==> src/rtl/seq_multiplier.sv <==
// Sequential shift-add multiplier: full 2W-bit signed/unsigned product in W steps.
// Holds the pipeline via a combinational stall until the product is valid.
module seq_multiplier #(
  parameter int unsigned W = 32
) (
  input  logic           clk,
  input  logic           rst,
  input  logic           run,
  input  logic           u,
  input  logic [W-1:0]   x,
  input  logic [W-1:0]   y,
  output logic           stall,
  output logic [2*W-1:0] z
);

  localparam int unsigned CW = $clog2(W + 2);
  localparam logic [CW-1:0] S_LAST = CW'(W);
  localparam logic [CW-1:0] S_DONE = CW'(W + 1);

  logic [CW-1:0]  s_q, s_d;
  logic [2*W-1:0] p_q, p_d;
  logic [W-1:0]   x_q, x_d;
  logic           u_q, u_d;

  logic [W-1:0] m;
  logic [W:0]   hi, mm, sum;

  // State register
  always_ff @(posedge clk or negedge rst) begin
    if (!rst) begin
      s_q <= '0;
      p_q <= '0;
      x_q <= '0;
      u_q <= 1'b0;
    end else begin
      s_q <= s_d;
      p_q <= p_d;
      x_q <= x_d;
      u_q <= u_d;
    end
  end

  // One shift-add step; the last step subtracts to weight the multiplier sign bit
  always_comb begin
    m   = p_q[0] ? x_q : '0;
    hi  = u_q ? {p_q[2*W-1], p_q[2*W-1:W]} : {1'b0, p_q[2*W-1:W]};
    mm  = u_q ? {m[W-1], m} : {1'b0, m};
    sum = (u_q && (s_q == S_LAST)) ? (hi - mm) : (hi + mm);
  end

  // Next-state: counter, load on S=0, step for 1..W, hold when saturated or idle
  always_comb begin
    s_d = s_q;
    p_d = p_q;
    x_d = x_q;
    u_d = u_q;
    if (!run) begin
      s_d = '0;
    end else begin
      if (s_q != S_DONE) s_d = s_q + CW'(1);
      if (s_q == '0) begin
        x_d = x;
        u_d = u;
        p_d = {W'(0), y};
      end else if (s_q != S_DONE) begin
        p_d = {sum, p_q[W-1:1]};
      end
    end
  end

  assign stall = run & (s_q != S_DONE);
  assign z     = p_q;

endmodule

==> config.mk <==
export PLATFORM = asap7
export DESIGN_NAME = seq_multiplier
export DESIGN_NICKNAME = d
export VERILOG_FILES = /design/src/rtl/seq_multiplier.sv
export SDC_FILE = /design/constraint.sdc
export NUM_CORES = 1
export LEC_CHECK = 0
export ABC_CLOCK_PERIOD_IN_PS = 1590
export BUFFER_PORTS_ARGS = -buffer_cell BUFx2_ASAP7_75t_R
export CAP_MARGIN = 40
export CORE_MARGIN = 1
export CORE_UTILIZATION = 50
export CORNER = TC
export DETAILED_ROUTE_END_ITERATION = 12
export HOLD_SLACK_MARGIN = 10.0
export PLACE_DENSITY_LB_ADDON = 0.05
export SYNTH_ARGS = -nofsm -noshare
export SYNTH_HDL_FRONTEND = slang
export SYNTH_SLANG_ARGS = --single-unit
export TNS_END_PERCENT = 20
==> constraint.sdc <==
# times in ps, capacitances in fF
create_clock -name clk -period 1590 [get_ports clk]
set_input_delay 159 -clock clk [delete_from_list [all_inputs] [get_ports clk]]
set_output_delay 159 -clock clk [all_outputs]
set_load 3 [all_outputs]
==> asap7_excerpts/config.mk <==
# Excerpt of asap7/config.mk
# A value set with ?= is a default, which the design's own settings replace.
export DONT_USE_CELLS          = *x1p*_ASAP7* *xp*_ASAP7*
export DONT_USE_CELLS          += SDF* ICG*
export PLACE_DENSITY ?= 0.60
export MIN_ROUTING_LAYER       ?= M2
export MIN_CLK_ROUTING_LAYER   ?= M4
export MAX_ROUTING_LAYER       ?= M7
==> asap7_excerpts/tech.lef <==
# Excerpt of asap7/lef/asap7_tech_1x_201209.lef
LAYER M1
  TYPE ROUTING ;
  DIRECTION VERTICAL ;
  PITCH 0.036 ;
  WIDTH 0.018 ;
END M1
LAYER M2
  TYPE ROUTING ;
  DIRECTION HORIZONTAL ;
  WIDTH 0.018 ;
  PITCH 0.045 0.036 ;
END M2
LAYER M3
  TYPE ROUTING ;
  DIRECTION VERTICAL ;
  PITCH 0.036 ;
  WIDTH 0.018 ;
END M3
LAYER M4
  TYPE ROUTING ;
  DIRECTION HORIZONTAL ;
  PITCH 0.048 ;
  WIDTH 0.024 ;
END M4
LAYER M5
  TYPE ROUTING ;
  DIRECTION VERTICAL ;
  PITCH 0.048 ;
  WIDTH 0.024 ;
END M5
LAYER M6
  TYPE ROUTING ;
  DIRECTION HORIZONTAL ;
  PITCH 0.064 ;
  WIDTH 0.032 ;
END M6
LAYER M7
  TYPE ROUTING ;
  DIRECTION VERTICAL ;
  PITCH 0.064 ;
  WIDTH 0.032 ;
  TYPE ROUTING ;
  DIRECTION VERTICAL ;
END M7
# Excerpt of asap7/lef/asap7sc7p5t_28_R_1x_220121a.lef
SITE asap7sc7p5t
  CLASS CORE ;
  SIZE 0.054 BY 0.270 ;
END asap7sc7p5t
==> asap7_excerpts/setRC.tcl <==
# Excerpt of asap7/setRC.tcl
# kohm/um and fF/um, for estimates until the routed wires are extracted.
set_layer_rc -layer M2 -resistance 4.62311E-02 -capacitance 1.84542E-01
set_layer_rc -layer M3 -resistance 3.63251E-02 -capacitance 1.53955E-01
set_layer_rc -layer M4 -resistance 2.03083E-02 -capacitance 1.89434E-01
set_layer_rc -layer M5 -resistance 1.93005E-02 -capacitance 1.71593E-01
set_layer_rc -layer M6 -resistance 1.18619E-02 -capacitance 1.76146E-01
set_layer_rc -layer M7 -resistance 1.25311E-02 -capacitance 1.47030E-01
set_wire_rc -signal -resistance 3.23151E-02 -capacitance 1.73323E-01
set_wire_rc -clock -resistance 5.13971E-02 -capacitance 1.44549E-01
==> asap7_excerpts/cells.lib <==
/* An excerpt, not the whole library; the values are those that the flow read. Cells: for some kinds
   of gate, the type with the most instances after synthesis of run 1. It also covers part of the
   worst setup path after layout of run 1. Delay tables are given for some arcs of that path, cut to
   the rows and columns near its slews and loads. Where several tables fit an arc's edges, the
   slowest sets its delay; tables that set no delay on this path are left out. Units and nominal
   conditions, the same in each file, are given once. Other cells, attributes and tables are
   omitted. */
/* asap7/lib/NLDM/asap7sc7p5t_AO_RVT_TT_nldm_211120.lib.gz */
library (asap7sc7p5t_AO_RVT_TT_nldm_211120) {
  delay_model : table_lookup;
  capacitive_load_unit (1,ff);
  leakage_power_unit : "1pW";
  time_unit : "1ps";
  voltage_unit : "1V";
  input_threshold_pct_fall : 50;
  input_threshold_pct_rise : 50;
  nom_temperature : 25;
  nom_voltage : 0.7;
  output_threshold_pct_fall : 50;
  output_threshold_pct_rise : 50;
  slew_lower_threshold_pct_fall : 10;
  slew_lower_threshold_pct_rise : 10;
  slew_upper_threshold_pct_fall : 90;
  slew_upper_threshold_pct_rise : 90;
  operating_conditions (PVT_0P7V_25C) {
    process : 1;
    temperature : 25;
    voltage : 0.7;
  }
  lu_table_template (delay_template_7x7_x1) {
    variable_1 : input_net_transition;
    variable_2 : total_output_net_capacitance;
  }
  cell (AO22x1_ASAP7_75t_R) {
    area : 0.13122;
    pin (Y) {
      direction : output;
      function : "(A1 * A2) + (B1 * B2)";
      timing () {
        related_pin : "A2";
        timing_sense : positive_unate;
        timing_type : combinational;
        when : "(A1 * !B1 * B2)";
        cell_fall (delay_template_7x7_x1) {
          index_1 ("20, 40, 80");
          index_2 ("0.72, 1.44, 2.88, 5.76");
          values ( \
            "28.4602, 31.7514, 37.3044, 47.2242", \
            "33.1199, 36.4404, 42.009, 51.9791", \
            "40.1289, 43.6502, 49.4464, 59.5802" \
          );
        }
      }
    }
    pin (A1) {
      direction : input;
      capacitance : 0.373286;
    }
    pin (A2) {
      direction : input;
      capacitance : 0.408576;
    }
    pin (B1) {
      direction : input;
      capacitance : 0.396932;
    }
    pin (B2) {
      direction : input;
      capacitance : 0.423442;
    }
  }
}
/* asap7/lib/NLDM/asap7sc7p5t_INVBUF_RVT_TT_nldm_220122.lib.gz */
library (asap7sc7p5t_INVBUF_RVT_TT_nldm_211120) {
  lu_table_template (delay_template_7x7_x1) {
    variable_1 : input_net_transition;
    variable_2 : total_output_net_capacitance;
  }
  cell (BUFx3_ASAP7_75t_R) {
    area : 0.08748;
    pin (Y) {
      direction : output;
      function : "A";
      timing () {
        related_pin : "A";
        timing_sense : positive_unate;
        timing_type : combinational;
        cell_rise (delay_template_7x7_x1) {
          index_1 ("10, 20");
          index_2 ("23.04, 46.08, 92.16");
          values ( \
            "46.9681, 77.5072, 138.462", \
            "50.1283, 80.6707, 141.619" \
          );
        }
      }
    }
    pin (A) {
      direction : input;
      capacitance : 0.62959;
    }
  }
  cell (INVx1_ASAP7_75t_R) {
    area : 0.04374;
    leakage_power () {
      value : 51.1588;
    }
    pin (Y) {
      direction : output;
      function : "!A";
    }
    pin (A) {
      direction : input;
      capacitance : 0.619928;
    }
  }
}
/* asap7/lib/NLDM/asap7sc7p5t_OA_RVT_TT_nldm_211120.lib.gz */
library (asap7sc7p5t_OA_RVT_TT_nldm_211120) {
  lu_table_template (delay_template_7x7_x1) {
    variable_1 : input_net_transition;
    variable_2 : total_output_net_capacitance;
  }
  cell (OA211x2_ASAP7_75t_R) {
    area : 0.11664;
    pin (Y) {
      direction : output;
      function : "(A1 * B * C) + (A2 * B * C)";
      timing () {
        related_pin : "A2";
        timing_sense : positive_unate;
        timing_type : combinational;
        cell_rise (delay_template_7x7_x1) {
          index_1 ("10, 20, 40, 80, 160, 320");
          index_2 ("1.44, 2.88");
          values ( \
            "26.9436, 31.0814", \
            "29.9906, 34.1595", \
            "35.6082, 39.7212", \
            "43.3734, 47.622", \
            "53.8112, 58.2052", \
            "66.3498, 71.3217" \
          );
        }
      }
    }
    pin (A1) {
      direction : input;
      capacitance : 0.488092;
    }
    pin (A2) {
      direction : input;
      capacitance : 0.516908;
    }
    pin (B) {
      direction : input;
      capacitance : 0.393812;
    }
    pin (C) {
      direction : input;
      capacitance : 0.404454;
    }
  }
}
/* asap7/lib/NLDM/asap7sc7p5t_SEQ_RVT_TT_nldm_220123.lib */
library (asap7sc7p5t_SEQ_RVT_TT_nldm_220123) {
  lu_table_template (delay_template_7x7) {
    variable_1 : input_net_transition;
    variable_2 : total_output_net_capacitance;
  }
  cell (DFFASRHQNx1_ASAP7_75t_R) {
    area : 0.37908;
    leakage_power () {
      value : 288.555;
    }
    pin (QN) {
      direction : output;
      function : "IQN";
      timing () {
        related_pin : "CLK";
        timing_sense : non_unate;
        timing_type : rising_edge;
        cell_rise (delay_template_7x7) {
          index_1 ("20, 40");
          index_2 ("2.88, 5.76");
          values ( \
            "70.0939, 84.197", \
            "75.668, 89.7751" \
          );
        }
      }
    }
    pin (CLK) {
      direction : input;
      capacitance : 0.462899;
    }
    pin (D) {
      direction : input;
      capacitance : 0.561679;
    }
    pin (RESETN) {
      direction : input;
      capacitance : 0.73979;
    }
    pin (SETN) {
      direction : input;
      capacitance : 1.07945;
    }
    ff (IQN,IQNN) {
      clear : "!SETN";
      clocked_on : "CLK";
      next_state : "!D";
      preset : "!RESETN";
    }
  }
}
/* asap7/lib/NLDM/asap7sc7p5t_SIMPLE_RVT_TT_nldm_211120.lib.gz */
library (asap7sc7p5t_SIMPLE_RVT_TT_nldm_211120) {
  lu_table_template (delay_template_7x7_x1) {
    variable_1 : input_net_transition;
    variable_2 : total_output_net_capacitance;
  }
  cell (AND4x2_ASAP7_75t_R) {
    area : 0.11664;
    pin (Y) {
      direction : output;
      function : "(A * B * C * D)";
      timing () {
        related_pin : "B";
        timing_sense : positive_unate;
        timing_type : combinational;
        cell_rise (delay_template_7x7_x1) {
          index_1 ("40, 80");
          index_2 ("2.88, 5.76");
          values ( \
            "47.066, 54.6744", \
            "54.7035, 62.5484" \
          );
        }
      }
    }
    pin (A) {
      direction : input;
      capacitance : 0.594102;
    }
    pin (B) {
      direction : input;
      capacitance : 0.551155;
    }
    pin (C) {
      direction : input;
      capacitance : 0.548683;
    }
    pin (D) {
      direction : input;
      capacitance : 0.565816;
    }
  }
  cell (FAx1_ASAP7_75t_R) {
    area : 0.20412;
    pin (CON) {
      direction : output;
      function : "(!A * !B) + (!A * !CI) + (!B * !CI)";
      timing () {
        related_pin : "B";
        timing_sense : negative_unate;
        timing_type : combinational;
        when : "(!A * CI)";
        cell_rise (delay_template_7x7_x1) {
          index_1 ("20, 40");
          index_2 ("1.44, 2.88, 5.76");
          values ( \
            "31.0582, 42.4856, 65.0766", \
            "37.3889, 48.8179, 71.462" \
          );
        }
      }
    }
    pin (SN) {
      direction : output;
      function : "(A * B * !CI) + (A * !B * CI) + (!A * B * CI) + (!A * !B * !CI)";
    }
    pin (A) {
      direction : input;
      capacitance : 1.82696;
    }
    pin (B) {
      direction : input;
      capacitance : 1.99671;
    }
    pin (CI) {
      direction : input;
      capacitance : 1.49446;
    }
  }
  cell (NAND2x1_ASAP7_75t_R) {
    area : 0.08748;
    leakage_power () {
      value : 91.2355;
    }
    pin (Y) {
      direction : output;
      function : "(!A) + (!B)";
      timing () {
        related_pin : "A";
        timing_sense : negative_unate;
        timing_type : combinational;
        cell_rise (delay_template_7x7_x1) {
          index_1 ("10, 20");
          index_2 ("1.44, 2.88, 5.76, 11.52");
          values ( \
            "15.154, 20.9162, 32.3863, 55.2153", \
            "18.7545, 24.5881, 36.0576, 58.8838" \
          );
        }
      }
    }
    pin (A) {
      direction : input;
      capacitance : 0.990183;
    }
    pin (B) {
      direction : input;
      capacitance : 0.990331;
    }
  }
  cell (NOR2x1_ASAP7_75t_R) {
    area : 0.08748;
    leakage_power () {
      value : 82.0628;
    }
    pin (Y) {
      direction : output;
      function : "(!A * !B)";
    }
    pin (A) {
      direction : input;
      capacitance : 1.00136;
    }
    pin (B) {
      direction : input;
      capacitance : 1.01718;
    }
  }
}
Cells and area after synthesis of run 1, for the excerpt's cell types:

Instances and area
* DFFASRHQNx1: count 103, area of all instances 39.045 um^2
* NOR2x1: count 87, area of all instances 7.611 um^2
* INVx1: count 86, area of all instances 3.762 um^2
* NAND2x1: count 76, area of all instances 6.648 um^2
* OA211x2: count 45, area of all instances 5.249 um^2
* AO22x1: count 20, area of all instances 2.624 um^2
* BUFx3: count 11, area of all instances 0.962 um^2
* AND4x2: count 6, area of all instances 0.700 um^2
* FAx1: count 2, area of all instances 0.408 um^2
* types not in the excerpt (42): count 563, area of all instances 66.106 um^2
* total: count 999, area of all instances 133.115 um^2

Slew, load and delay along the final worst setup path of run 1:

With extracted wires. A load is pins plus wire; the timer also models wire resistance, so a delay can differ from the table's value at that load.

* kind: register to register
* launch clock arrival: 70.1 ps

Arcs
* DFFASRHQNx1: timing arc CLK to QN, edges rise to rise, input wire delay 0.0 ps, slew at the input 36.8 ps, fanout 7, load 5.50 fF, arc delay 87.4 ps
* AND4x2: timing arc B to Y, edges rise to rise, input wire delay 0.3 ps, slew at the input 62.8 ps, fanout 4, load 2.92 fF, arc delay 51.4 ps
* AND4x2: timing arc D to Y, edges rise to rise, input wire delay 0.4 ps, slew at the input 24.5 ps, fanout 1, load 0.82 fF, arc delay 36.9 ps
* BUFx3: timing arc A to Y, edges rise to rise, input wire delay 0.1 ps, slew at the input 14.2 ps, fanout 51, load 46.49 fF, arc delay 62.6 ps
* OA211x2: timing arc A2 to Y, edges rise to rise, input wire delay 31.8 ps, slew at the input 182.4 ps, fanout 1, load 1.05 fF, arc delay 54.4 ps
* NOR2x1: timing arc B to Y, edges rise to fall, input wire delay 0.0 ps, slew at the input 17.1 ps, fanout 1, load 2.07 fF, arc delay 16.0 ps
* FAx1: timing arc B to CON, edges fall to rise, input wire delay 0.1 ps, slew at the input 20.8 ps, fanout 3, load 2.82 fF, arc delay 42.2 ps
* INVx1: timing arc A to Y, edges rise to fall, input wire delay 0.2 ps, slew at the input 68.1 ps, fanout 1, load 1.53 fF, arc delay 22.5 ps
* FAx1: timing arc CI to CON, edges fall to rise, input wire delay 0.1 ps, slew at the input 25.6 ps, fanout 4, load 3.25 fF, arc delay 45.1 ps
* INVx1: timing arc A to Y, edges rise to fall, input wire delay 0.1 ps, slew at the input 75.7 ps, fanout 2, load 1.79 fF, arc delay 25.2 ps
* AO22x1: timing arc A2 to Y, edges fall to fall, input wire delay 0.2 ps, slew at the input 29.5 ps, fanout 2, load 1.86 fF, arc delay 35.5 ps
* AO21x1: timing arc A2 to Y, edges fall to fall, input wire delay 0.2 ps, slew at the input 19.5 ps, fanout 2, load 1.67 fF, arc delay 27.0 ps
* AO31x2: timing arc A2 to Y, edges fall to fall, input wire delay 0.1 ps, slew at the input 16.6 ps, fanout 2, load 1.71 fF, arc delay 22.7 ps
* AO21x1: timing arc A2 to Y, edges fall to fall, input wire delay 0.3 ps, slew at the input 10.4 ps, fanout 1, load 1.10 fF, arc delay 22.0 ps
* NAND2x1: timing arc A to Y, edges fall to rise, input wire delay 0.1 ps, slew at the input 12.4 ps, fanout 4, load 4.37 fF, arc delay 27.4 ps
* OA21x2: timing arc A1 to Y, edges rise to rise, input wire delay 1.0 ps, slew at the input 46.3 ps, fanout 7, load 7.07 fF, arc delay 44.7 ps
* OA211x2: timing arc A2 to Y, edges rise to rise, input wire delay 1.0 ps, slew at the input 38.6 ps, fanout 1, load 0.54 fF, arc delay 32.6 ps
* AO221x1: timing arc C to Y, edges rise to rise, input wire delay 0.0 ps, slew at the input 11.0 ps, fanout 1, load 0.73 fF, arc delay 19.9 ps

* arrival time: 781.5 ps
* data required time: 1643.1 ps
* path slack: 861.6 ps

==> impl_metrics.py, run 1 <==
metrics = {
    "logic_synthesis": {
        "synth_comb_area_leader": "simple AND/OR/NAND/NOR gates",
        "synth_top_area_cell": "DFFASRHQNx1",
        "synthCells": 999,
        "synth.avg_cell_area_um2": 0.133,
        "yosys_warnings": 1,
        "netlist-cell-type-count": 51,
        "synth-adder-area-share_pct": 2.08,
        "synth_compound_area_share_pct": 26.6,
        "synth_area_um2": 133,
        "ys_seq_area_share_pct": 29.3,
        "synth_area_leaders": "DFFASRHQNx1 29%, XNOR2x2 5.8%, NOR2x1 5.7%, NAND2x1 5.0%, AO21x1 4.5%",
        "ys_seq_elements": 103,
        "ys.flop_type": "DFFASRHQNx1",
        "synthSimpleGateAreaFrac_pct": 26.8,
        "synth-xor-area-share_pct": 7.88,
        "async_reset_ff_share_pct": 100,
        "yosys.area.top_type_share_pct": 29.3,
    },
    "detailed_routing": {
        "m2_length_um": 1200,
        "drt.antenna.violating_nets": 0,
        "drt_iter0_drc": 250,
        "wl_per_cell_um": 2.27,
        "route.detailed.drc": 0,
        "wl_m3_um": 1440,
        "drtPass1Iterations": 4,
        "vias": 9903,
        "route.m4.wl_um": 255,
        "via_per_inst": 7.53,
        "routed_wl_um": 2990,
    },
    "sta": {
        "setup_viol": 0,
        "setup_tns_ps": 0,
        "rsz0062_at_grt": "false",
        "fin_crit_sh_pct": 45.8,
        "slew_headroom_pct": 39.5,
        "max_freq_ghz": 1.37,
        "skew_ps": 6.41,
        "tightestPinTransition_ps": 194,
        "hold_viol_final": 0,
        "setup_ws_ps": 862,
        "finalCriticalPeriod_ps": 728,
        "hold_slack_ps": 57.2,
        "final_max_slew_viol_count": 0,
    },
    "floorplan": {
        "start_util_pct": 50.6,
        "die_area_um2": 335,
        "fp.coreArea_um2": 263,
        "ios": 133,
        "rows": 60,
        "fp.dieH_um": 18.3,
        "die_w_um": 18.3,
    },
    "finish": {
        "diodes": 0,
        "design_area_um2": 150,
        "final_nets": 1260,
        "area_growth_pct": 12.4,
        "drive_gt1_share_pct": 35.4,
        "fillers": 1547,
        "final_util_pct": 56.8,
        "layout.cells.non_filler": 1315,
    },
    "pwr": {
        "power.density_mw_per_mm2": 3290,
        "power.leakage_nw": 103,
        "max-vdd-ir-drop_v": 0.00154,
        "p_total_mw": 0.492,
    },
    "critical_path": {
        "setup.worst_path.start_class": "flop",
        "worst-path-max-fanout": 51,
        "crit_path_end_kind": "flop",
        "setup.worst_path.class": "flop to flop",
        "required_ps": 1643,
        "startpoint": "s_q[0]$_DFFE_PN0P_",
        "worstReg2RegStart": "s_q[0]$_DFFE_PN0P_",
        "arrival_ps": 781,
    },
    "status": {
        "status": "completed",
    },
    "clock_tree": {
        "postCtsSetupBuffers": 0,
        "clockBufferDepth": 2,
        "clock_sinks": 103,
        "cts_hold_buf": 0,
        "cts_buffers": 9,
        "clkTransAtPathRegs_ps": 37,
        "root_buffer": "BUFx4",
        "clock_latency_ps": 71,
        "cts_tree": "built",
        "htree_num_levels": 3,
        "cts-resized-gates": 0,
    },
    "grt": {
        "grt_max_degree": 60,
        "grt_first_pass_wirelength_um": 4670,
        "track_usage_pct": 10.6,
        "first_global_vias": 9036,
        "gr-total-overflow": 0,
    },
    "placed_design": {
        "port_buffers": 132,
        "place.gp.congestion": 0.560,
        "dp_hpwl_um": 2260,
        "place_ws_ps": 887,
        "placed_area_um2": 147,
        "dp_cells": 1298,
    },
    "hold_path": {
        "hold_path_class": "flop to flop",
        "holdCritStartpoint": "z[33]$_DFFE_PN0P_",
    },
    "run": {
        "maxCapViolations": 0,
    },
}
[power by group]
group / total (mW) / leakage (nW) / internal (mW) / switching, mW
Sequential: 0.124 / 17.5 / 0.0927 / 0.0309
Combinational: 0.321 / 83.1 / 0.156 / 0.165
Clock: 0.0479 / 2.39 / 0.0144 / 0.0335
Total: 0.492 / 103 / 0.263 / 0.229
[sequential cells by signal, indices dropped and copies added, names as in the netlist]
| signal | cells |
|---|---|
| z | 64 |
| x_q | 32 |
| s_q | 6 |
| u_q | 1 |
[routing by layer]
metal  vias up  part of all wire (%)  GRT usage (%)
M1        3791                     -              -
M2        5526                    40           25.1
M3         492                    48           20.9
M4          94                   8.5           3.08
M5           0                   3.1           2.74
M6           0                     0              0
M7           -                     0              0
[worst max-delay path, cell delays in order (launching register included)]
cell	delay, ps
DFFASRHQNx1	87
AND4x2	51
AND4x2	37
BUFx3	63
OA211x2	54
NOR2x1	16
FAx1	42
INVx1	22
FAx1	45
INVx1	25
AO22x1	36
AO21x1	27
AO31x2	23
AO21x1	22
NAND2x1	27
OA21x2	45
OA211x2	33
AO221x1	20
[worst paths after layout]
check / endpoint / slack, ps / cells past startpoint
worst min register to register: z[33]$_DFFE_PN0P_ / 57 / 1
min in group asynchronous: z[47]$_DFFE_PN0P_ / 103 / 1
max in group asynchronous: x_q[27]$_DFFE_PN0P_ / 1331 / 3
worst min-delay path: z[33]$_DFFE_PN0P_ / 57 / 1
worst max register to register: z[54]$_DFFE_PN0P_ / 862 / 17
worst max-delay path: z[54]$_DFFE_PN0P_ / 862 / 17
[synth_stat cells, drive strengths merged, types with 12 or more instances]
| master | instances |
|---|---|
| BUF | 66 |
| AO22 | 21 |
| AND5 | 15 |
| OR3 | 24 |
| OA21 | 17 |
| NOR2 | 87 |
| MAJ | 18 |
| AND3 | 31 |
| INV | 86 |
| AO221 | 13 |
| NAND2 | 76 |
| XOR2 | 15 |
| XNOR2 | 50 |
| DFFASRHQN | 103 |
| AND2 | 44 |
| OR2 | 29 |
| OAI21 | 25 |
| AND4 | 25 |
| OA31 | 12 |
| AO21 | 74 |
| OA211 | 45 |
| AOI21 | 42 |
| AO31 | 14 |
| OR4 | 16 |
[cell families (layout without fill, tap and decap cells)]
family / count (synthesis) / in the layout
AOI/OAI and AO/OA: 285 / 285
xor gates and xnor gates: 65 / 65
adders and majority gates: 20 / 20
buffers and inverters: 152 / 246
DFF: 103 / 103
other: 1 / 103
and+or+nand+nor: 373 / 373
[cells in the final DEF (no fill, tap or decap), drive strengths merged]
master / netlist / final
BUF: 66 / 153
DFFASRHQN: 103 / 103
TIEHI: 1 / 103
INV: 86 / 90
NOR2: 87 / 87
NAND2: 76 / 76
AO21: 74 / 74
XNOR2: 50 / 50
OA211: 45 / 45
AND2: 44 / 44
AOI21: 42 / 42
AND3: 31 / 31
OR2: 29 / 29
OAI21: 25 / 25
AND4: 25 / 25
OR3: 24 / 24
AO22: 21 / 21
MAJ: 18 / 18
OA21: 17 / 17
OR4: 16 / 16
AND5: 15 / 15
XOR2: 15 / 15
AO31: 14 / 14
AO221: 13 / 13
OA31: 12 / 12
NAND3: 10 / 10
OR5: 9 / 9
AOI211: 9 / 9
NOR3: 7 / 7
AO32: 4 / 4
AOI22: 3 / 3
CKINVDC: 0 / 3
AO211: 2 / 2
OAI22: 2 / 2
FA: 2 / 2
OA22: 1 / 1
OA33: 1 / 1
[area by class of cell]
| type | instances | area [µm²] | share of cell area [%] |
|---|---|---|---|
| Clock buffer | 9 | 0.919 | 0.614 |
| Clock inverter | 7 | 1.52 | 1.01 |
| Inverter | 86 | 3.76 | 2.51 |
| Multi-Input combinational cell | 743 | 84.4 | 56.4 |
| Sequential cell | 103 | 39.0 | 26.1 |
| Tap cell | 120 | 3.50 | 2.34 |
| Tie cell | 103 | 4.51 | 3.01 |
| Timing Repair Buffer | 144 | 12.0 | 8.00 |
(Power assumes the default switching activity.)
==> run 2, diff against run 1 <==
- ABC_CLOCK_PERIOD_IN_PS: 1590 -> 660
- clock period: 1590 -> 660 ps (I/O delays scaled with it)
==> run 2 against run 1 <==
Net effect: largest power group unchanged; non-clock buffer count increased by 37; setup slack got worse by 840 ps; sequential power up 140%; routed wire length increased by 0.23%; clock-buffer cell count is the same; hold slack got worse by 43 ps; utilization increased by 0.97 points; combinational power grew 140%; total power up 140%.
==> impl_metrics.py, run 2 (synthesized netlist as in run 1, its figures left out) <==
metrics = {
    "critical_path": {
        "r2r_end": "z[54]$_DFFE_PN0P_",
        "cp_slowest_stage_delay_ps": 86,
        "crit_chain": "AND4x2 -> AND4x2 -> BUFx3 -> OR3x1 -> AO21x1 -> FAx1 -> INVx1 -> AO22x1 -> AO21x1 -> AO31x2 -> AO21x1 -> NAND2x1 -> OA21x2 -> OA211x2 -> AO221x1",
        "cp_slowest_cell": "DFFASRHQNx1",
        "rrSetupSlack_ps": 19,
        "arrival_ps": 706,
        "setup.worst_path.start_class": "flop",
        "worstReg2RegStart": "s_q[3]$_DFFE_PN0P_",
        "rr_worst_depth": 15,
        "cpMostUsedCell": "AO21x1",
        "crit_path_end_kind": "flop",
        "required_ps": 726,
        "setup.worst_path.class": "flop to flop",
        "critPathBufInv": 2,
        "worst-path-max-fanout": 50,
        "crit_family": "compound AO/OA/AOI/OAI gates",
    },
    "clock_tree": {
        "cts_buffers": 9,
        "root_buffer": "BUFx4",
        "clock_latency_ps": 74,
        "cts-resized-gates": 0,
        "cts_tree": "built",
        "postCtsSetupBuffers": 0,
        "clockBufferDepth": 2,
        "clkTransAtPathRegs_ps": 39,
        "cts_hold_buf": 34,
        "htree_num_levels": 3,
        "clock_sinks": 103,
    },
    "sta": {
        "tightestPinTransition_ps": 181,
        "max_freq_ghz": 1.56,
        "final_max_slew_viol_count": 0,
        "skew_ps": 8.86,
        "setup_viol": 0,
        "finalCriticalPeriod_ps": 641,
        "fin_crit_sh_pct": 97.0,
        "hold_viol_final": 0,
        "setup_tns_ps": 0,
        "slew_headroom_pct": 43.6,
        "rsz0062_at_grt": "false",
    },
    "grt": {
        "grt_max_degree": 71,
        "track_usage_pct": 10.6,
        "gr-total-overflow": 0,
        "first_global_vias": 9218,
        "grt_first_pass_wirelength_um": 4670,
    },
    "detailed_routing": {
        "drt.antenna.violating_nets": 0,
        "routed_wl_um": 3000,
        "route.detailed.drc": 0,
        "drtPass1Iterations": 4,
        "vias": 10191,
        "via_per_inst": 7.54,
        "wl_per_cell_um": 2.22,
        "drt_iter0_drc": 257,
    },
    "finish": {
        "diodes": 0,
        "final_cell_mix": "166 x BUFx2, 103 x DFFASRHQNx1, 103 x TIEHIx1, 87 x NOR2x1, 86 x INVx1",
        "layout_commonest_cell": "BUFx2",
        "area_growth_pct": 14.3,
        "final_nets": 1297,
        "largest_register_ffs": 64,
        "fillers": 1455,
        "drive_gt1_share_pct": 37.3,
    },
    "pwr": {
        "max-vdd-ir-drop_v": 0.00343,
        "power.density_mw_per_mm2": 7850,
        "p_total_mw": 1.19,
        "power.leakage_nw": 105,
    },
    "hold_path": {
        "hold_depth": 2,
        "holdPathEnd": "s_q[1]$_DFFE_PN0P_",
        "holdCritStartpoint": "run",
        "hold_path_class": "input port to flop",
    },
    "floorplan": {
        "die_area_um2": 335,
        "rows": 60,
        "fp.dieH_um": 18.3,
        "fp.coreArea_um2": 263,
        "ios": 133,
        "start_util_pct": 50.6,
        "die_w_um": 18.3,
    },
    "placed_design": {
        "dp_hpwl_um": 2270,
        "port_buffers": 132,
        "place.gp.congestion": 0.559,
    },
    "status": {
        "status": "completed",
    },
    "run": {
        "maxCapViolations": 0,
    },
}
[run 2: area by class of cell]
cell class | count | area [µm²] | share of cell area [%]
Sequential cell | 103 | 39.0 | 25.7
Multi-Input combinational cell | 743 | 84.4 | 55.5
Tap cell | 120 | 3.50 | 2.30
Tie cell | 103 | 4.51 | 2.96
Clock inverter | 7 | 1.87 | 1.23
Timing Repair Buffer | 181 | 14.2 | 9.31
Clock buffer | 9 | 0.919 | 0.604
Inverter | 86 | 3.76 | 2.47
[run 2: worst max path at each step]
| stage | startpoint | to | slack (ps) | cells after the start |
|---|---|---|---|---|
| 2_1_floorplan | s_q[3]$_DFFE_PN0P_ | z[52]$_DFFE_PN0P_ | 23 | 19 |
| 3_3_place_gp | s_q[0]$_DFFE_PN0P_ | z[54]$_DFFE_PN0P_ | 50 | 15 |
| 3_5_place_dp | s_q[0]$_DFFE_PN0P_ | z[54]$_DFFE_PN0P_ | 42 | 15 |
| 4_1_cts | s_q[0]$_DFFE_PN0P_ | z[54]$_DFFE_PN0P_ | 34 | 15 |
| 5_1_grt | s_q[0]$_DFFE_PN0P_ | z[54]$_DFFE_PN0P_ | 4 | 15 |
| 6_report | s_q[3]$_DFFE_PN0P_ | z[54]$_DFFE_PN0P_ | 19 | 15 |
[run 2: routing by layer]
layer / GRT usage, % / vias to the layer above / wire, µm
M3: 21.3 / 537 / 1480
M2: 25.1 / 5703 / 1180
M6: 0 / 0 / 0
M4: 2.77 / 85 / 255
M1: - / 3866 / -
M7: 0 / - / 0
M5: 2.52 / 0 / 81
[run 2: stage by stage]
| stage | instance area, µm² | std cells | utilization [%] | setup slack, ps | hold slack [ps] |
|---|---|---|---|---|---|
| detailed placement | 147 | 1301 | 55.8 | 41.5 | 57.1 |
| global placement | 146 | 1299 | 55.5 | 49.7 | 57.1 |
| global route | 152 | 1352 | 57.8 | 3.52 | 11.2 |
| CTS | 152 | 1351 | 57.8 | 34.3 | 10.7 |
| floorplan | 138 | 1101 | - | 23.4 | 44.8 |
| finish | 152 | 1352 | 57.8 | 19.5 | 13.9 |
[run 2: power breakdown]
part / internal, mW / switching [mW]
logic: 0.377 / 0.399
clock network: 0.0370 / 0.0849
registers: 0.223 / 0.0736
total: 0.637 / 0.558
[run 2: worst register-to-register path: cells and delay by family, from the launching register on]
family,cells,stage delay [ps]
flops,1,86
fa+ha+maj,1,37
compound gates,8,243
buf+inv,2,94
simple gates,4,175
==> run 3, diff against run 2 <==
- CELL_PAD_IN_SITES_DETAIL_PLACEMENT: not set -> 1
- CELL_PAD_IN_SITES_GLOBAL_PLACEMENT: not set -> 1
- CORE_UTILIZATION: 50 -> 43
==> run 3 against run 2 <==
Net effect: first-iteration DRC count down 17%; utilization down 8.0 points; global-route usage down 0.52 points; final cell count up 0.44%; sequential cell count unchanged; largest power group unchanged; non-clock buffer count down 2; register-to-register slack better by 19 ps.
==> impl_metrics.py, run 3 (synthesized netlist as in run 1, its figures left out) <==
metrics = {
    "placed_design": {
        "dp_hpwl_um": 2410,
        "port_buffers": 132,
        "place.gp.congestion": 0.552,
        "place_ws_ps": 44.1,
        "placed_area_um2": 146,
        "dp_cells": 1308,
    },
    "critical_path": {
        "rrSetupSlack_ps": 39,
        "cp_slowest_cell": "DFFASRHQNx1",
        "worstReg2RegStart": "s_q[0]$_DFFE_PN0P_",
        "worst-path-max-fanout": 50,
        "setup.worst_path.class": "flop to flop",
        "setup.worst_path.start_class": "flop",
        "cp_slowest_stage_delay_ps": 86,
        "crit_path_end_kind": "flop",
        "required_ps": 728,
        "crit_chain": "AND4x2 -> AND4x2 -> BUFx3 -> OR3x1 -> AO21x1 -> FAx1 -> INVx1 -> AO22x1 -> AO21x1 -> AO31x2 -> AO21x1 -> NAND2x1 -> OA21x2 -> OA211x2 -> AO221x1",
        "arrival_ps": 690,
        "rr_worst_depth": 15,
        "r2r_end": "z[54]$_DFFE_PN0P_",
        "cpMostUsedCell": "AO21x1",
    },
    "finish": {
        "diodes": 0,
        "final_nets": 1295,
        "multiInputGateArea_um2": 84.4,
        "drive_gt1_share_pct": 37.2,
        "largest_register_ffs": 64,
        "layout.cells.non_filler": 1358,
        "design_area_um2": 151,
        "regArea_um2": 39.0,
        "final_util_pct": 49.8,
        "layout_commonest_cell": "BUFx2",
        "final_cell_mix": "165 x BUFx2, 103 x DFFASRHQNx1, 103 x TIEHIx1, 87 x NOR2x1, 86 x INVx1",
        "area_growth_pct": 13.4,
        "fillers": 2128,
    },
    "sta": {
        "max_freq_ghz": 1.61,
        "final_max_slew_viol_count": 0,
        "slew_headroom_pct": 25.8,
        "setup_viol": 0,
        "hold_viol_final": 0,
        "hold_slack_ps": 11.7,
        "skew_ps": 6.63,
        "rsz0062_at_grt": "false",
        "finalCriticalPeriod_ps": 621,
        "fin_crit_sh_pct": 94.1,
        "tightestPinTransition_ps": 238,
        "setup_ws_ps": 38.9,
        "setup_tns_ps": 0,
    },
    "clock_tree": {
        "htree_num_levels": 3,
        "cts-resized-gates": 0,
        "root_buffer": "BUFx4",
        "postCtsSetupBuffers": 0,
        "cts_tree": "built",
        "clock_sinks": 103,
        "cts_buffers": 9,
        "clkTransAtPathRegs_ps": 33,
        "clock_latency_ps": 73,
        "cts_hold_buf": 31,
        "clockBufferDepth": 2,
    },
    "detailed_routing": {
        "wl_per_cell_um": 2.34,
        "routed_wl_um": 3180,
        "via_per_inst": 7.52,
        "route.detailed.drc": 0,
        "drt.antenna.violating_nets": 0,
        "drt_iter0_drc": 214,
        "drtPass1Iterations": 4,
        "vias": 10214,
    },
    "grt": {
        "grt_first_pass_wirelength_um": 4960,
        "gr-total-overflow": 0,
        "grt_max_degree": 104,
        "track_usage_pct": 10.1,
        "first_global_vias": 9571,
    },
    "status": {
        "status": "completed",
    },
    "floorplan": {
        "die_w_um": 19.6,
        "die_area_um2": 384,
        "ios": 133,
        "fp.coreArea_um2": 303,
        "start_util_pct": 43.9,
        "fp.dieH_um": 19.6,
        "rows": 64,
    },
    "pwr": {
        "p_total_mw": 1.19,
        "power.density_mw_per_mm2": 7910,
        "max-vdd-ir-drop_v": 0.00209,
        "power.leakage_nw": 103,
    },
    "hold_path": {
        "hold_path_class": "input port to asynchronous set/reset pin",
    },
    "run": {
        "maxCapViolations": 0,
    },
}
-- run 3: changes by cell type in the layout (fill, tap and decap cells not counted), sizes merged --
cell | previous run | this run
CKINVDC | 4 | 1
INV | 89 | 90
-- run 3: worst max-delay path: cells and delay by family, from the launching register on --
kind	cells	cell delay [ps]
buffers and inverters	2	100
adder cells (fa/ha/maj)	1	37
AND/OR/NAND/NOR	4	147
flip-flops	1	86
AO/OA/AOI/OAI	8	238
-- run 3: final cells by class --
type / count / area share [%]
clock buffer: 11 / 0.879
inverter: 86 / 2.49
sequential: 103 / 25.9
clock inverter: 5 / 0.512
multi-input combinational: 743 / 55.9
tap: 128 / 2.47
timing repair buffer: 179 / 8.86
tie: 103 / 2.98
-- run 3: power by group --
part           internal [mW]  switching, mW  leakage (nW)  total, mW
sequential             0.224         0.0710          17.5      0.295
combinational          0.376          0.409          83.4      0.784
clock                 0.0429         0.0723          2.42      0.115
total                  0.642          0.552           103       1.19
-- run 3: worst max path at each step --
| stage | startpoint | to | slack (ps) | cells after the start |
|---|---|---|---|---|
| after floorplan | s_q[3]$_DFFE_PN0P_ | z[52]$_DFFE_PN0P_ | 23 | 19 |
| after global placement | s_q[0]$_DFFE_PN0P_ | z[54]$_DFFE_PN0P_ | 52 | 15 |
| after detailed placement | s_q[0]$_DFFE_PN0P_ | z[54]$_DFFE_PN0P_ | 44 | 15 |
| after CTS | s_q[0]$_DFFE_PN0P_ | z[54]$_DFFE_PN0P_ | 38 | 15 |
| after global routing | s_q[0]$_DFFE_PN0P_ | z[54]$_DFFE_PN0P_ | 15 | 15 |
| final | s_q[0]$_DFFE_PN0P_ | z[54]$_DFFE_PN0P_ | 39 | 15 |
-- run 3: layer usage --
metal  routed length (µm)  global-route usage (%)  vias up
M7                      0                       0        -
M6                      0                       0        0
M5                    107                    2.61        0
M4                    210                    2.22      107
M3                   1490                    19.5      443
M2                   1370                    24.9     5804
M1                      -                       -     3860
